$ cat config.mk
export PLATFORM = ihp-sg13g2
export DESIGN_NAME = mem_bank_decoder
export DESIGN_NICKNAME = d
export VERILOG_FILES = /design/src/rtl/mem_deco_pkg.sv /design/src/rtl/mem_deco_pipe.sv /design/src/rtl/mem_bank_decoder.sv
export SDC_FILE = /design/constraint.sdc
export NUM_CORES = 1
export LEC_CHECK = 0
export ABC_AREA = 0
export BUFFER_PORTS_ARGS = -buffer_cell sg13g2_buf_2
export CAP_MARGIN = 25
export CORE_ASPECT_RATIO = 1.4
export CORE_UTILIZATION = 49
export CTS_CLUSTER_DIAMETER = 50
export DETAILED_ROUTE_END_ITERATION = 10
export PLACE_DENSITY = 0.8
export SLEW_MARGIN = 10
export SYNTH_ARGS = -nofsm -noshare
export SYNTH_HDL_FRONTEND = slang
export SYNTH_SLANG_ARGS = --single-unit
export TNS_END_PERCENT = 30
$ cat constraint.sdc
create_clock -name clk -period 1.4 [get_ports clk]
set_input_delay 0.07 -clock clk [delete_from_list [all_inputs] [get_ports clk]]
set_output_delay 0.07 -clock clk [all_outputs]
set_load 0.05 [all_outputs]
$ cat src/rtl/mem_deco_pkg.sv
// Shared constants and the read-tag type for the CPU/VGA memory bank decoder.
// Optional feature macro: MEM_DECO_OOR_EN (sticky out-of-range error flag).
package mem_deco_pkg;

  localparam int DEF_N_BANKS = 3;
  localparam int DEF_CPU_AW  = 14;
  localparam int DEF_VGA_AW  = 16;
  localparam int DEF_BANK_AW = 12;
  localparam int DEF_RD_LAT  = 1;

  // One delay-line entry: a read is in flight, and which bank answers it.
  typedef struct packed {
    logic       valid;
    logic [7:0] sel;
  } rd_tag_t;

  // Out-of-range reads still return a valid pulse, but steer the mux to bank 0.
  function automatic rd_tag_t make_tag(input logic valid, input logic in_range,
                                       input logic [7:0] idx);
    rd_tag_t t;
    t.valid = valid;
    t.sel   = (valid && in_range) ? idx : 8'd0;
    return t;
  endfunction

endpackage

$ cat src/rtl/mem_deco_pipe.sv
// Fixed-depth delay line for read tags; aligns the read-mux select with bank RAM data.
// Optional feature macro: MEM_DECO_OOR_EN (not used in this file).
module mem_deco_pipe
  import mem_deco_pkg::*;
#(
  parameter int DEPTH = 2
) (
  input  logic    clk,
  input  logic    rst,
  input  rd_tag_t din,
  output rd_tag_t dout
);

  rd_tag_t stage [DEPTH];

  // Shift one tag per cycle; reset drops every in-flight read.
  always_ff @(posedge clk or posedge rst) begin
    if (rst) begin
      // NOTE: this array is a register chain, not a RAM; every stage is reset so no
      // stale valid bit can surface after reset.
      for (int i = 0; i < DEPTH; i++) stage[i] <= '0;
    end else begin
      stage[0] <= din;
      for (int i = 1; i < DEPTH; i++) stage[i] <= stage[i-1];
    end
  end

  assign dout = stage[DEPTH-1];

endmodule

$ cat src/rtl/mem_bank_decoder.sv
// CPU/VGA address decoder for N dual-port memory banks: bank/word split, CPU write
// enables, write-vs-scan-out collision stall, and latency-aligned read-mux selects.
// Optional feature macro: MEM_DECO_OOR_EN adds the sticky oor_err flag and err_clr.
module mem_bank_decoder
  import mem_deco_pkg::*;
#(
  parameter  int N_BANKS = DEF_N_BANKS,
  parameter  int CPU_AW  = DEF_CPU_AW,
  parameter  int VGA_AW  = DEF_VGA_AW,
  parameter  int BANK_AW = DEF_BANK_AW,
  parameter  int RD_LAT  = DEF_RD_LAT,
  localparam int SEL_W   = $clog2(N_BANKS)
) (
  input  logic               clk,
  input  logic               rst,
  input  logic               cpu_req,
  input  logic               cpu_we,
  input  logic [CPU_AW-1:0]  cpu_addr,
  output logic               cpu_gnt,
  input  logic               vga_req,
  input  logic [VGA_AW-1:0]  vga_addr,
  output logic [BANK_AW-1:0] bank_addr_cpu,
  output logic [BANK_AW-1:0] bank_addr_vga,
  output logic [N_BANKS-1:0] bank_wren,
  output logic [SEL_W-1:0]   cpu_sel,
  output logic               cpu_rvalid,
  output logic [SEL_W-1:0]   vga_sel,
  output logic               vga_rvalid
`ifdef MEM_DECO_OOR_EN
  ,
  output logic               oor_err,
  input  logic               err_clr
`endif
);

  // Bank indices are widened to 32 bits so CPU and VGA indices of different widths
  // compare directly and N_BANKS need not be a power of two.
  logic [31:0]        cpu_idx;
  logic [31:0]        vga_idx;
  logic [BANK_AW-1:0] cpu_word;
  logic [BANK_AW-1:0] vga_word;
  logic               cpu_in_range;
  logic               vga_in_range;
  logic               collision;

  assign cpu_idx      = 32'(cpu_addr[CPU_AW-1:BANK_AW]);
  assign vga_idx      = 32'(vga_addr[VGA_AW-1:BANK_AW]);
  assign cpu_word     = cpu_addr[BANK_AW-1:0];
  assign vga_word     = vga_addr[BANK_AW-1:0];
  assign cpu_in_range = cpu_idx < 32'(N_BANKS);
  assign vga_in_range = vga_idx < 32'(N_BANKS);

  // VGA scan-out is never stalled, so a CPU write to the very word being read waits.
  assign collision = cpu_req & cpu_we & vga_req &
                     (cpu_idx == vga_idx) & (cpu_word == vga_word);
  assign cpu_gnt   = cpu_req & ~collision;

  // Register bank-port addresses and the one-hot write enable for the accepted access.
  always_ff @(posedge clk or posedge rst) begin
    if (rst) begin
      bank_addr_cpu <= '0;
      bank_addr_vga <= '0;
      bank_wren     <= '0;
    end else begin
      // NOTE: non-blocking assignments keep every register sampling pre-edge values,
      // independent of statement order.
      if (cpu_gnt) bank_addr_cpu <= cpu_word;
      if (vga_req) bank_addr_vga <= vga_word;
      bank_wren <= (cpu_gnt & cpu_we & cpu_in_range) ? (N_BANKS'(1) << cpu_idx) : '0;
    end
  end

  rd_tag_t cpu_tag_in;
  rd_tag_t cpu_tag_out;
  rd_tag_t vga_tag_in;
  rd_tag_t vga_tag_out;

  assign cpu_tag_in = make_tag(cpu_gnt & ~cpu_we, cpu_in_range, 8'(cpu_idx));
  assign vga_tag_in = make_tag(vga_req, vga_in_range, 8'(vga_idx));

  // One register stage for the address plus RD_LAT stages of RAM latency.
  mem_deco_pipe #(.DEPTH(1 + RD_LAT)) u_cpu_pipe (
    .clk  (clk),
    .rst  (rst),
    .din  (cpu_tag_in),
    .dout (cpu_tag_out)
  );

  mem_deco_pipe #(.DEPTH(1 + RD_LAT)) u_vga_pipe (
    .clk  (clk),
    .rst  (rst),
    .din  (vga_tag_in),
    .dout (vga_tag_out)
  );

  assign cpu_rvalid = cpu_tag_out.valid;
  assign cpu_sel    = cpu_tag_out.sel[SEL_W-1:0];
  assign vga_rvalid = vga_tag_out.valid;
  assign vga_sel    = vga_tag_out.sel[SEL_W-1:0];

  // Tag select bits above SEL_W are always zero and carry nothing.
  logic unused_sel_bits;
  assign unused_sel_bits = ^{cpu_tag_out.sel, vga_tag_out.sel};

`ifdef MEM_DECO_OOR_EN
  logic oor_hit;
  assign oor_hit = (cpu_gnt & ~cpu_in_range) | (vga_req & ~vga_in_range);

  // Sticky error flag; a new out-of-range access beats a simultaneous clear.
  always_ff @(posedge clk or posedge rst) begin
    if (rst)          oor_err <= 1'b0;
    else if (oor_hit) oor_err <= 1'b1;
    else if (err_clr) oor_err <= 1'b0;
  end
`endif

endmodule

$ cat ihp-sg13g2_excerpts/config.mk
# Some lines of ihp-sg13g2/config.mk
# The design's config.mk overrides what is set with ?=.
export DONT_USE_CELLS += \
sg13g2_lgcp_1 \
sg13g2_sighold \
sg13g2_slgcp_1 \
sg13g2_dfrbp_2
export MIN_ROUTING_LAYER    ?= Metal2
export MAX_ROUTING_LAYER    ?= Metal5
$ cat ihp-sg13g2_excerpts/tech.lef
# Some lines of ihp-sg13g2/lef/sg13g2_tech.lef
LAYER Metal1
  TYPE ROUTING ;
  DIRECTION HORIZONTAL ;
  PITCH 0.42 ;
  WIDTH 0.16 ;
END Metal1
LAYER Metal2
  TYPE ROUTING ;
  DIRECTION VERTICAL ;
  PITCH 0.48 ;
  WIDTH 0.20 ;
END Metal2
LAYER Metal3
  TYPE ROUTING ;
  DIRECTION HORIZONTAL ;
  PITCH 0.42 ;
  WIDTH 0.20 ;
END Metal3
LAYER Metal4
  TYPE ROUTING ;
  DIRECTION VERTICAL ;
  PITCH 0.48 ;
  WIDTH 0.20 ;
END Metal4
LAYER Metal5
  TYPE ROUTING ;
  DIRECTION HORIZONTAL ;
  PITCH 0.42 ;
  WIDTH 0.20 ;
END Metal5
# Some lines of ihp-sg13g2/lef/sg13g2_stdcell.lef
SITE CoreSite
  CLASS CORE ;
  SIZE 0.48 BY 3.78 ;
END CoreSite
$ cat ihp-sg13g2_excerpts/setRC.tcl
# Some lines of ihp-sg13g2/setRC.tcl
# kohm/um and pF/um, for estimates until the routed wires are extracted.
set_layer_rc -layer Metal2 -resistance 2.53519E-03 -capacitance 1.69121E-04
set_layer_rc -layer Metal3 -resistance 1.54329E-03 -capacitance 1.82832E-04
set_layer_rc -layer Metal4 -resistance 6.31424E-04 -capacitance 1.66454E-04
set_layer_rc -layer Metal5 -resistance 6.84051E-04 -capacitance 8.57431E-05
set_wire_rc -signal -resistance 2.07259E-03 -capacitance 1.73072E-04
set_wire_rc -clock -resistance 2.48603E-03 -capacitance 1.44812E-04
$ cat ihp-sg13g2_excerpts/cells.lib
/* An excerpt, not the whole library; the values are those that the flow read. Cells: for some kinds
   of gate, the type with the most instances after synthesis of the first run. Some cells of the
   worst setup path after layout of the first run are included. Delay tables are given for some arcs
   of that path, cut to the rows and columns near its slews and loads. Of an arc's conditions, only
   those that set its delay on the path are kept. Everything else is left out. */
/* ihp-sg13g2/lib/sg13g2_stdcell_typ_1p20V_25C.lib */
library (sg13g2_stdcell_typ_1p20V_25C) {
  delay_model : table_lookup;
  capacitive_load_unit (1,pf);
  leakage_power_unit : "1pW";
  time_unit : "1ns";
  voltage_unit : "1V";
  nom_temperature : 25;
  nom_voltage : 1.2;
  operating_conditions (sg13g2_stdcell_typ_1p20V_25C) {
    process : 1;
    temperature : 25;
    voltage : 1.2;
  }
  lu_table_template (TIMING_DELAY_7x7ds1) {
    variable_1 : input_net_transition;
    variable_2 : total_output_net_capacitance;
  }
  cell (sg13g2_buf_1) {
    area : 7.2576;
    cell_leakage_power : 110.317;
    pin (X) {
      direction : "output";
      function : "A";
      timing () {
        related_pin : "A";
        timing_sense : positive_unate;
        timing_type : combinational;
        cell_rise (TIMING_DELAY_7x7ds1) {
          index_1 ("0.0966, 0.174");
          index_2 ("0.0234, 0.039, 0.0648");
          values ( \
            "0.149228, 0.192875, 0.26469", \
            "0.170779, 0.214343, 0.286279" \
          );
        }
      }
    }
    pin (A) {
      direction : "input";
      capacitance : 0.00226339;
    }
  }
  cell (sg13g2_dfrbpq_1) {
    area : 48.9888;
    cell_leakage_power : 510.516;
    pin (Q) {
      direction : "output";
      function : "IQ";
    }
    pin (CLK) {
      direction : "input";
      capacitance : 0.00276968;
    }
    pin (D) {
      direction : "input";
      capacitance : 0.00141962;
    }
    pin (RESET_B) {
      direction : "input";
      capacitance : 0.00508666;
    }
    ff (IQ,IQN) {
      clear : "RESET_B'";
      clocked_on : "CLK";
      next_state : "D";
    }
  }
  cell (sg13g2_inv_1) {
    area : 5.4432;
    cell_leakage_power : 63.0032;
    pin (Y) {
      direction : "output";
      function : "!(A)";
    }
    pin (A) {
      direction : "input";
      capacitance : 0.00286745;
    }
  }
  cell (sg13g2_mux2_1) {
    area : 18.144;
    cell_leakage_power : 246.339;
    pin (X) {
      direction : "output";
      function : "(!S*A0)+(S*A1)";
    }
    pin (A0) {
      direction : "input";
      capacitance : 0.00278055;
    }
    pin (A1) {
      direction : "input";
      capacitance : 0.00288461;
    }
    pin (S) {
      direction : "input";
      capacitance : 0.00505031;
    }
  }
  cell (sg13g2_nand4_1) {
    area : 10.8864;
    pin (Y) {
      direction : "output";
      function : "!(A*B*C*D)";
      timing () {
        related_pin : "B";
        timing_sense : negative_unate;
        timing_type : combinational;
        cell_fall (TIMING_DELAY_7x7ds1) {
          index_1 ("0.0966, 0.174");
          index_2 ("0.001, 0.0234");
          values ( \
            "0.0971045, 0.281225", \
            "0.115536, 0.311595" \
          );
        }
      }
    }
    pin (A) {
      direction : "input";
      capacitance : 0.00287103;
    }
    pin (B) {
      direction : "input";
      capacitance : 0.00301034;
    }
    pin (C) {
      direction : "input";
      capacitance : 0.00302907;
    }
    pin (D) {
      direction : "input";
      capacitance : 0.00299934;
    }
  }
  cell (sg13g2_nor4_2) {
    area : 21.7728;
    pin (Y) {
      direction : "output";
      function : "!(A+B+C+D)";
      timing () {
        related_pin : "A";
        timing_sense : negative_unate;
        timing_type : combinational;
        cell_rise (TIMING_DELAY_7x7ds1) {
          index_1 ("0.0186, 0.0966");
          index_2 ("0.001, 0.0468");
          values ( \
            "0.111204, 0.386114", \
            "0.13666, 0.41212" \
          );
        }
      }
    }
    pin (A) {
      direction : "input";
      capacitance : 0.00575888;
    }
    pin (B) {
      direction : "input";
      capacitance : 0.00571716;
    }
    pin (C) {
      direction : "input";
      capacitance : 0.00567206;
    }
    pin (D) {
      direction : "input";
      capacitance : 0.00553397;
    }
  }
  cell (sg13g2_xor2_1) {
    area : 14.5152;
    cell_leakage_power : 184.817;
    pin (X) {
      direction : "output";
      function : "(A^B)";
      timing () {
        related_pin : "A";
        timing_sense : positive_unate;
        timing_type : combinational;
        when : "!B";
        cell_fall (TIMING_DELAY_7x7ds1) {
          index_1 ("0.0186, 0.0966");
          index_2 ("0.001, 0.0234");
          values ( \
            "0.0876569, 0.14919", \
            "0.116582, 0.179129" \
          );
        }
      }
    }
    pin (A) {
      direction : "input";
      capacitance : 0.00574527;
    }
    pin (B) {
      direction : "input";
      capacitance : 0.00513561;
    }
  }
}
## Word level (Yosys, flattened, before mapping)

Cells that the tools add are included.

| word-level totals | value |
|---|---|
| register bits | 39 |
| word-level logic and storage cells | 31 |

| operators by class | value |
|---|---|
| magnitude comparators | 2 |
| eq/ne operators | 2 |
| shifts and indexed selects | 1 |
| multiplexer cells | 3 |
| bitwise operators | 10 |
| reduce and logical (&&, ||, !) cells | 2 |

Operators by type and width:

| kind | number |
|---|---|
| $eq 12x12->1 | 1 |
| $and 1x1->1 | 8 |
| $eq 2x4->1 | 1 |
| $lt 4x2->1 const B | 1 |
| $mux 2 | 2 |
| $mux 3 | 1 |
| $shl 1x2->3 const A | 1 |
| $logic_and 1x1->1 | 2 |
| $lt 2x2->1 const B | 1 |
| $not 1->1 | 2 |

## Depth between registers and ports, before layout

Gate-level depths: netlist of the first run.

| logic depth | value |
|---|---|
| word-level depth | 9 |
| depth in mapped cells | 7 |
| gate-level depth less buffers | 5 |

## Cells and area by module

From an unflattened synthesis of the first run, not the netlist that was laid out.

| unflattened totals | value |
|---|---|
| cell total of the unflattened synthesis | 152 |
| area total of the unflattened synthesis | 4213.0 um2 |

Modules (own cells, without submodules):

| module | instances | cells an instance | area each (um2) |
|---|---|---|---|
| mem_bank_decoder | 1 | 96 | 2304.3 |
| mem_deco_pipe | 2 | 28 | 954.4 |

## Worst setup path before layout of the first run

OpenSTA, ideal clock, no wires.

| timing path | value |
|---|---|
| path kind | input port to flip-flop |
| start point | input cpu_addr[0] |
| end point | register bank_addr_cpu[0] |
| setup time | 0.123 ns |
| arrival | 0.928 ns |
| required time | 1.277 ns |
| setup slack | 0.349 ns |
| cell stages on the path | 7 |
| path buffers | 2 |
| cell sequence | xor2_1 > nor4_2 > nand4_1 > o21ai_1 > buf_4 > buf_16 > mux2_1 |

| between the ends | value |
|---|---|
| word-level cells in the longest chain between the ends | 4 |

RTL lines:

| item | line | RTL |
|---|---|---|
| start, declared | mem_bank_decoder.sv:18 | `input logic [CPU_AW-1:0] cpu_addr,` |
| $eq 12x12->1 | mem_bank_decoder.sv:55 | `(cpu_idx == vga_idx) & (cpu_word == vga_word);` |
| $and 1x1->1 | mem_bank_decoder.sv:55 |  |
| $not 1->1 | mem_bank_decoder.sv:56 | `assign cpu_gnt = cpu_req & ~collision;` |
| $and 1x1->1 | mem_bank_decoder.sv:56 |  |
| end signal, assigned | mem_bank_decoder.sv:67 | `if (cpu_gnt) bank_addr_cpu <= cpu_word;` |
| end, declared | mem_bank_decoder.sv:22 | `output logic [BANK_AW-1:0] bank_addr_cpu,` |

Parallel ways exist; a longest one is shown, timed or not.
A chain may end at the register's enable or synchronous reset.

## Use of the excerpt's cells after synthesis of the first run

Instances and area:

| cell | number | total area (um2) |
|---|---|---|
| dfrbpq_1 | 39 | 1910.6 |
| mux2_1 | 18 | 326.6 |
| xor2_1 | 13 | 188.7 |
| inv_1 | 7 | 38.1 |
| buf_1 | 5 | 36.3 |
| nor4_2 | 1 | 21.8 |
| nand4_1 | 1 | 10.9 |
| other types (13) | 27 | 362.9 |
| all cells | 111 | 2895.8 |

## Cell delays on the worst setup path of the routed design of the first run

Extracted parasitics: loads include the wires, and delays are computed at the effective capacitance, not at the whole load.

| launch | value |
|---|---|
| path kind | input port to flip-flop |
| arrival at the input port | 0.0700 ns |

Arcs:

| cell | timing arc | edge in and out | wire delay to the input (ns) | input transition (ns) | output load (pF) | cell delay (ns) |
|---|---|---|---|---|---|---|
| buf_2 | A->X | fall->fall | 0.0000 | 0.0001 | 0.0112 | 0.0661 |
| xor2_1 | A->X | fall->fall | 0.0001 | 0.0289 | 0.0072 | 0.1086 |
| nor4_2 | A->Y | fall->rise | 0.0001 | 0.0614 | 0.0061 | 0.1560 |
| nand4_1 | B->Y | rise->fall | 0.0001 | 0.1146 | 0.0078 | 0.1581 |
| o21ai_1 | A2->Y | fall->rise | 0.0000 | 0.1251 | 0.0092 | 0.1576 |
| buf_1 | A->X | rise->rise | 0.0001 | 0.1332 | 0.0412 | 0.2087 |
| nor4_1 | D->Y | rise->fall | 0.0005 | 0.1730 | 0.0022 | 0.0697 |
| dlygate4sd3_1 | A->X | fall->fall | 0.0000 | 0.0464 | 0.0030 | 0.3812 |

| at the end point | value |
|---|---|
| arrival | 1.3769 ns |
| required time | 1.5023 ns |
| setup slack | 0.1254 ns |

==> metrics, run 1 <==
Layout Nets 231; ratio of cells with drive above 1 in the final layout 43.6%; maximum buffer depth of the clock tree 2; Synth Area per Inst 26.1 µm²; Core Util, Final 65.7%; IR drop worst, VDD 3.75 mV; pins over their fanout limit 0; final hold vios 0; Max-cap violations 0; largest net degree at the start of global routing 9; Placer Congestion 0.503; dpl hpwl 4760 µm; Yosys top cell area share 66.0%; Crit. End Element flip-flop; most frequent cells after synthesis dfrbpq_1, mux2_1, xor2_1; flops & latches, synth 39; DR vias 1044; CTS buffer count 9; antenna violations before repair 0; Seq pwr share 66.0%; TritonCTS clock tree built; vias per inst 5.35; syn nets 146; first-pass GRT wire length 8430 µm; DRT Wirelength 5680 µm; Setup WS post-layout 0.125 ns; Yosys cell types 20; Die Y 126 µm; Final setup viols 0; crit share post-route 91.0%; Cell Pwr Density 659 mW/mm²; H-tree Lvls 3; Setup TNS 0 ns; hold_sp cpu_we; drt pass-1 iters 4; Die Area 0.0126 mm²; Fmax 785 MHz; top-count cell post-synth dfrbpq_1; DR top layer Metal4; Max Transition Viols Final 0; ant diodes 0; slew at the pin closest to its max-slew limit 0.252 ns; Metal4 routed WL 63 µm; Root Buffer buf_4; antenna viol nets, final 0; DRT iter0 DRCs 52; flop2flop setup slack 0.96 ns; Total Routing Usage GR 6.63%; Initial Util 51.8%; post-synthesis sequential area ratio 66.0%; core area 0.00559 mm²; drt drc 0; crit path max fanout 7; Internal 1950 µW; min-delay worst type in -> reg; port bufs 68; Gate Count Post-Synth 111; crit path launch cpu_addr[0]; worst path required time 1.50 ns; WS Path Type in -> reg; GR Overflow Total 0; Worst EP arrival 1.38 ns; CTS Sinks 39; leak pwr 0.147 µW; Rel. slew slack 89.9%; DP Worst Slack 0.130 ns; RSZ-0062 raised after global routing no; Sw Ratio 19.6%; predominant post-synthesis flop cell dfrbpq_1; clock skew 0.00156 ns; Yosys top cell by area dfrbpq_1; fin crit period 1.27 ns; reg-to-reg critical path startpoint bank_addr_cpu[8]; area growth from synthesis to layout 26.9%; Core Rows 23; CP startpoint kind primary input; mapped cell area 0.00290 mm²; WL Metal3 2180 µm; Metal2 Wirelength 3440 µm; combinational share of power 14.4%; Taps Inserted 0; outcome finished, final reports clean; clock share of power 19.5%; Synth area leaders dfrbpq_1, mux2_1, xor2_1; vias in the first global route 1160; die span in x 100 µm; I/O pins 69; WL/cell 29.1 µm; Syn. warnings 1; Clock transition at path regs 0.04 ns; clock network latency to the later pin of the worst-skew pair 0.22 ns; switching power 475 µW
[registers in the layout (all words and copies together), names as in the netlist]
| register | flops |
|---|---|
| bank_wren | 3 |
| u_vga_pipe.dout | 3 |
| bank_addr_cpu | 12 |
| bank_addr_vga | 12 |
| u_vga_pipe.stage | 3 |
| u_cpu_pipe.dout | 3 |
| u_cpu_pipe.stage | 3 |
[worst max-delay path: stages]
cell and delay, ns:
buf_2 0.07, xor2_1 0.11, nor4_2 0.16, nand4_1 0.16
o21ai_1 0.16, buf_1 0.21, nor4_1 0.07, dlygate4sd3_1 0.38
[cell usage in the layout (no fill, tap or decap), types with 4 or more instances in the layout]
cell type  count
buf_2         68
dfrbpq_1      39
mux2_1        18
xor2_1        13
buf_1         10
buf_4          9
inv_1          8
mux2_2         6
nor2_1         4
[logic make-up (layout without fill, tap and decap cells)]
group | count (synthesis) | after routing | share of synthesized area (%)
flip-flops | 39 | 39 | 66.0
AND/OR/NAND/NOR | 18 | 18 | 6.33
XOR/XNOR | 14 | 14 | 7.02
buffers and inverters | 14 | 98 | 4.64
AO/OA/AOI/OAI | 2 | 2 | 0.627
multiplexers | 24 | 24 | 15.4
[power groups by stage]
stage / combinational [µW] / sequential, µW / clock (µW)
after floorplan: 107 / 1730 / 0
after global placement: 343 / 1610 / 0
after detailed placement: 348 / 1610 / 0
after CTS: 352 / 1600 / 486
after global routing: 369 / 1600 / 529
final: 349 / 1600 / 473
[layer usage]
metal	vias to the layer above	track usage, %
Metal5	-	0
Metal4	0	0
Metal3	11	8.97
Metal2	463	18.5
Metal1	570	-
[final cells by class]
cell class              count  area, µm²
clock buffers               9        131
flip-flops and latches     39       1910
repair buffers             81        738
multi-input cells          58        851
clock inverters             1       5.44
inverters                   7       38.1
fillers                   258       1920
[what timing repair did]
action	CTS	global route
setup buffers	0	0
resized for setup	0	0
hold endpoints to repair	2	0
endpoints found under the setup margin	0	0
hold buffers	3	0
[worst paths after layout]
kind / to / depth (start not counted)
setup reg to reg: bank_addr_cpu[8] / 1
setup / recovery: u_cpu_pipe.stage[9] / 8
hold / removal: u_cpu_pipe.stage[10] / 2
hold reg to reg: u_cpu_pipe.dout[1] / 0
min in group asynchronous: bank_addr_vga[3] / 2
max in group asynchronous: bank_addr_vga[10] / 3
[through the flow]
| step | hold slack [ns] | cells | area (µm²) | total power (µW) |
|---|---|---|---|---|
| global route | 0.00646 | 195 | 3670 | 2500 |
| global placement | 0.184 | 182 | 3490 | 1950 |
| detailed placement | 0.187 | 182 | 3490 | 1960 |
| CTS | 0.0000516 | 195 | 3670 | 2440 |
| finish | 0.0150 | 195 | 3670 | 2420 |
| floorplan | 0.102 | 111 | 2900 | 1840 |
(Power assumes the default switching activity.)
==> inputs of run 2 (changes only) <==
==> constraint.sdc (replaced) <==
create_clock -name clk -period 1.4 [get_ports clk]
set_input_delay 0.21 -clock clk [delete_from_list [all_inputs] [get_ports clk]]
set_output_delay 0.21 -clock clk [all_outputs]
set_load 0.05 [all_outputs]
==> run 2 against run 1 <==
Against the previous run: global-route usage increased by 0.25 points; hold slack better by 0.12 ns; sequential power barely moved; critical path depth unchanged; cell count grew 1.0%; fmax down 3.7%; routed wire length grew 3.4%; clock-buffer cell count unchanged.
==> metrics, run 2 (same netlist as run 1, synthesis figures left out) <==
outcome finished, final reports clean; maximum buffer depth of the clock tree 2; Clock transition at path regs 0.04 ns; area growth from synthesis to layout 27.6%; worst hold margin 0.135 ns; first-pass GRT wire length 8780 µm; most common cell after layout, fill and taps aside buf_2; drt pass-1 iters 4; Root Buffer buf_4; DRT iter0 DRCs 80; clock network latency to the later pin of the worst-skew pair 0.22 ns; CTS Sinks 39; crit path launch cpu_addr[0]; Rel. slew slack 89.7%; leak pwr 0.142 µW; slew at the pin closest to its max-slew limit 0.258 ns; Core Rows 23; ant diodes 0; final hold vios 0; die span in x 100 µm; worst path required time 1.19 ns; Setup TNS 0 ns; vias per inst 5.42; WL/cell 29.8 µm; Total Routing Usage GR 6.88%; fin crit period 1.32 ns; antenna viol nets, final 0; Max-cap violations 0; Placer Congestion 0.506; Worst EP arrival 1.11 ns; CP max stage cell o21ai_1; worst reg2reg endpoint bank_addr_cpu[7]; clock skew 0.00657 ns; RSZ-0062 raised after global routing yes; core area 0.00559 mm²; Largest regs bank_addr_cpu x12, bank_addr_vga x12; hold buffer count at CTS 0; reg-to-reg critical path startpoint bank_addr_cpu[7]; worst path cell trace buf_2 -> xor2_1 -> nor4_2 -> nand4_1 -> o21ai_1 -> buf_8 -> inv_1 -> buf_4; Placed Area 0.00352 mm²; DR vias 1068; crit share post-route 94.5%; vias in the first global route 1164; pins over their fanout limit 0; port bufs 68; Initial Util 51.8%; antenna violations before repair 0; DP Worst Slack -0.00219 ns; TritonCTS clock tree built; Pwr Total 2430 µW; WS Path Type in -> out; ratio of cells with drive above 1 in the final layout 44.7%; Max Transition Viols Final 0; most frequent cells in the layout buf_2, dfrbpq_1, mux2_1, xor2_1, buf_1; drt drc 0; Die Y 126 µm; dpl hpwl 4860 µm; Setup WS post-layout 0.0768 ns; max incr delay on CP 0.19 ns; Filler cells 278; CP startpoint kind primary input; min-delay worst type in -> reg; Fmax 756 MHz; CTS buffer count 9; worst reg-to-reg path cell count 1; Design Area, Final 0.00370 mm²; Cell Pwr Density 657 mW/mm²; flop2flop setup slack 0.97 ns; I/O pins 69; crit path max fanout 2; Final setup viols 0; Layout Nets 233; critical path capture point cpu_gnt; H-tree Lvls 3; IR drop worst, VDD 5.57 mV; Die Area 0.0126 mm²; GR Overflow Total 0; Crit. End Element primary output; DRT Wirelength 5870 µm; largest net degree at the start of global routing 9; Taps Inserted 0
==> run 2: cell types whose count changed in the layout (fill, tap and decap cells not counted) <==
cell           previous run  this run
buf_1                    10        13
dlygate4sd3_1             3         0
buf_8                     0         1
nor4_2                    1         2
buf_4                     9        10
nor4_1                    3         2
==> run 2: where the power goes <==
group          switching [µW]  internal [µW]
Sequential               24.6           1580
Clock                     237            237
Combinational             220            135
Total                     481           1950
==> run 2: per-layer routing <==
metal   routed length, µm  global-route usage (%)  up-vias
Metal1                  -                       -      575
Metal2               3680                    19.7      478
Metal3               2070                    8.69       15
Metal4                120                   0.263        0
Metal5                  0                       0        -
==> run 2: critical path, delay by kind of cell <==
kind | cells | cell delay, ns
buffers and inverters | 4 | 0.32
and+or+nand+nor | 2 | 0.29
AOI/OAI and AO/OA | 1 | 0.19
xor gates and xnor gates | 1 | 0.11
==> run 2: through the flow <==
stage / util (%) / std cells
after floorplan: - / 111
after global placement: 63.0 / 184
after detailed placement: 63.0 / 184
after CTS: 65.4 / 194
after global routing: 66.1 / 197
final: 66.1 / 197
==> run 2: worst min-delay path by stage <==
stage,from,end,depth (start not counted)
after floorplan,u_cpu_pipe.stage[9],u_cpu_pipe.dout[0],0
after global placement,u_cpu_pipe.stage[10],u_cpu_pipe.dout[1],0
after detailed placement,u_cpu_pipe.stage[17],u_cpu_pipe.dout[8],0
after CTS,cpu_we,u_cpu_pipe.stage[17],2
after global routing,cpu_we,u_cpu_pipe.stage[17],2
final,cpu_we,u_cpu_pipe.stage[17],2
==> run 2: cell type report <==
class                           count  area (µm²)  share of cell area, %
Clock buffer                        9         131                   3.53
Clock inverter                      1        5.44                  0.147
Inverter                            7        38.1                   1.03
Multi-Input combinational cell     58         862                   23.3
Sequential cell                    39        1910                   51.7
Timing Repair Buffer               83         749                   20.3
==> run 2: what timing repair did <==
action | in CTS | in global routing
setup endpoints to repair | 0 | 1
resized for setup | 0 | 2
setup buffers | 0 | 4
==> inputs of run 3 (changes only) <==
Settings changed: BUFFER_PORTS_ARGS -buffer_cell sg13g2_buf_2 to not set, CORE_ASPECT_RATIO 1.4 to not set, CORE_UTILIZATION 49 to 62, CTS_BUF_LIST set to sg13g2_buf_4, DONT_BUFFER_PORTS set to 1, PLACE_DENSITY 0.8 to 0.82.
==> run 3 against run 2 <==
Against the previous run: global-route usage is 0.14 points lower; routed wire length is 17% lower; combinational power is 67% lower; largest power group unchanged; non-clock buffer count is 68 lower; critical endpoint unchanged; core utilization is 4.7 points higher; hold slack worse by 0.086 ns; sequential share of layout area is 10 points higher; setup slack better by 0.022 ns; sequential cell count stayed put; first-iteration DRC count is 51% lower; clock power is 3% lower; power is 4.7% lower.
==> metrics, run 3 (same netlist as run 1, synthesis figures left out) <==
outcome finished, final reports clean; crit path max fanout 4; worst reg-to-reg path cell count 1; TritonCTS clock tree built; pins over their fanout limit 0; clock network latency to the later pin of the worst-skew pair 0.21 ns; Cell Pwr Density 752 mW/mm²; Core Util, Final 70.8%; combinational share of power 5.1%; Crit. End Element primary output; worst path required time 1.19 ns; Final setup viols 0; Clock transition at path regs 0.04 ns; largest net degree at the start of global routing 15; CTS buffer count 9; ant diodes 0; ratio of cells with drive above 1 in the final layout 17.8%; Core Rows 17; post-CTS sizing 0; maximum buffer depth of the clock tree 2; dpl hpwl 3980 µm; I/O pins 69; drt drc 0; area growth from synthesis to layout 6.33%; Layout Nets 165; DRT iter0 DRCs 39; min-delay worst type in -> reg; DRT Wirelength 4850 µm; area of the multi-input gates 851 µm²; Max-cap violations 0; slew at the pin closest to its max-slew limit 0.255 ns; final hold vios 0; drt pass-1 iters 4; Root Buffer buf_4; Filler cells 176; Die Area 0.0107 mm²; GR Overflow Total 0; fin crit period 1.30 ns; crit share post-route 92.9%; hold_sp cpu_we; register area 0.00191 mm²; clock skew 0.00331 ns; Worst EP arrival 1.09 ns; Largest regs bank_addr_cpu x12, bank_addr_vga x12; hold path depth 1; Total Routing Usage GR 6.74%; most common cell after layout, fill and taps aside dfrbpq_1; vias per inst 6.48; Seq pwr share 74.9%; clock share of power 20.0%; Max Transition Viols Final 0; DR vias 836; DP Worst Slack 0.00230 ns; Taps Inserted 0; Sw Ratio 18.5%; WS Path Type in -> out; switching power 427 µW; Placer Congestion 0.525; worst reg2reg endpoint bank_addr_cpu[8]; reg-to-reg critical path startpoint bank_addr_cpu[8]; flop2flop setup slack 0.77 ns; CP startpoint kind primary input; vias in the first global route 914; IR drop worst, VDD 3.17 mV; Fmax 769 MHz; Die Y 103 µm; Pwr Total 2310 µW; antenna viol nets, final 0; Setup TNS 0 ns; antenna violations before repair 0; core area 0.00435 mm²; first-pass GRT wire length 7290 µm; Internal 1890 µW; CTS Sinks 39; WL/cell 37.6 µm; port bufs 0; Setup WS post-layout 0.0990 ns; H-tree Lvls 3; Rel. slew slack 89.8%; hold worst-path end u_cpu_pipe.stage[17]; leak pwr 0.101 µW; most frequent cells in the layout dfrbpq_1, mux2_1, xor2_1, buf_4; die span in x 103 µm; Initial Util 66.6%
## run 3: repair_timing
| item | in CTS | in global routing |
|---|---|---|
| endpoints found under the setup margin | 0 | 1 |
| endpoints found under the hold margin | 0 | 1 |
| hold buffers | 0 | 1 |
| setup buffers | 0 | 3 |
## run 3: metrics by stage
step / cells / hold WS [ns] / area (µm²)
6_report: 129 / 0.0493 / 3080
5_1_grt: 129 / 0.0313 / 3080
4_1_cts: 125 / 0.0211 / 3040
3_5_place_dp: 115 / 0.184 / 2900
3_3_place_gp: 115 / 0.184 / 2900
2_1_floorplan: 111 / 0.184 / 2900
## run 3: cell type report
cell class,count,area share (%)
Sequential cell,39,62.1
Clock inverter,1,0.177
Multi-Input combinational cell,58,27.6
Clock buffer,9,4.24
Inverter,7,1.24
Timing Repair Buffer,15,4.66
## run 3: worst max path at each step
stage	endpoint	depth (start not counted)	from
2_1_floorplan	cpu_gnt	7	cpu_addr[0]
3_3_place_gp	bank_addr_cpu[7]	6	cpu_addr[0]
3_5_place_dp	bank_addr_cpu[7]	6	cpu_addr[0]
4_1_cts	cpu_gnt	7	cpu_addr[0]
5_1_grt	cpu_gnt	7	cpu_addr[0]
6_report	cpu_gnt	7	cpu_addr[0]
## run 3: power groups by stage
stage	clock (µW)	sequential (µW)	combinational, µW
6_report	462	1730	118
5_1_grt	522	1740	130
4_1_cts	473	1740	116
3_5_place_dp	0	1750	117
3_3_place_gp	0	1750	114
2_1_floorplan	0	1730	107
## run 3: worst max-delay path, stage by stage
cell     delay [ns]
xor2_1         0.10
nor4_2         0.15
nand4_1        0.16
o21ai_1        0.19
buf_8          0.13
inv_1          0.03
buf_2          0.13
## run 3: routing by layer
layer | global-route usage [%] | wire length (µm) | up-vias
Metal3 | 10.7 | 2170 | 16
Metal1 | - | - | 440
Metal2 | 17.1 | 2580 | 376
Metal5 | 0 | 9 | -
Metal4 | 0 | 89 | 4
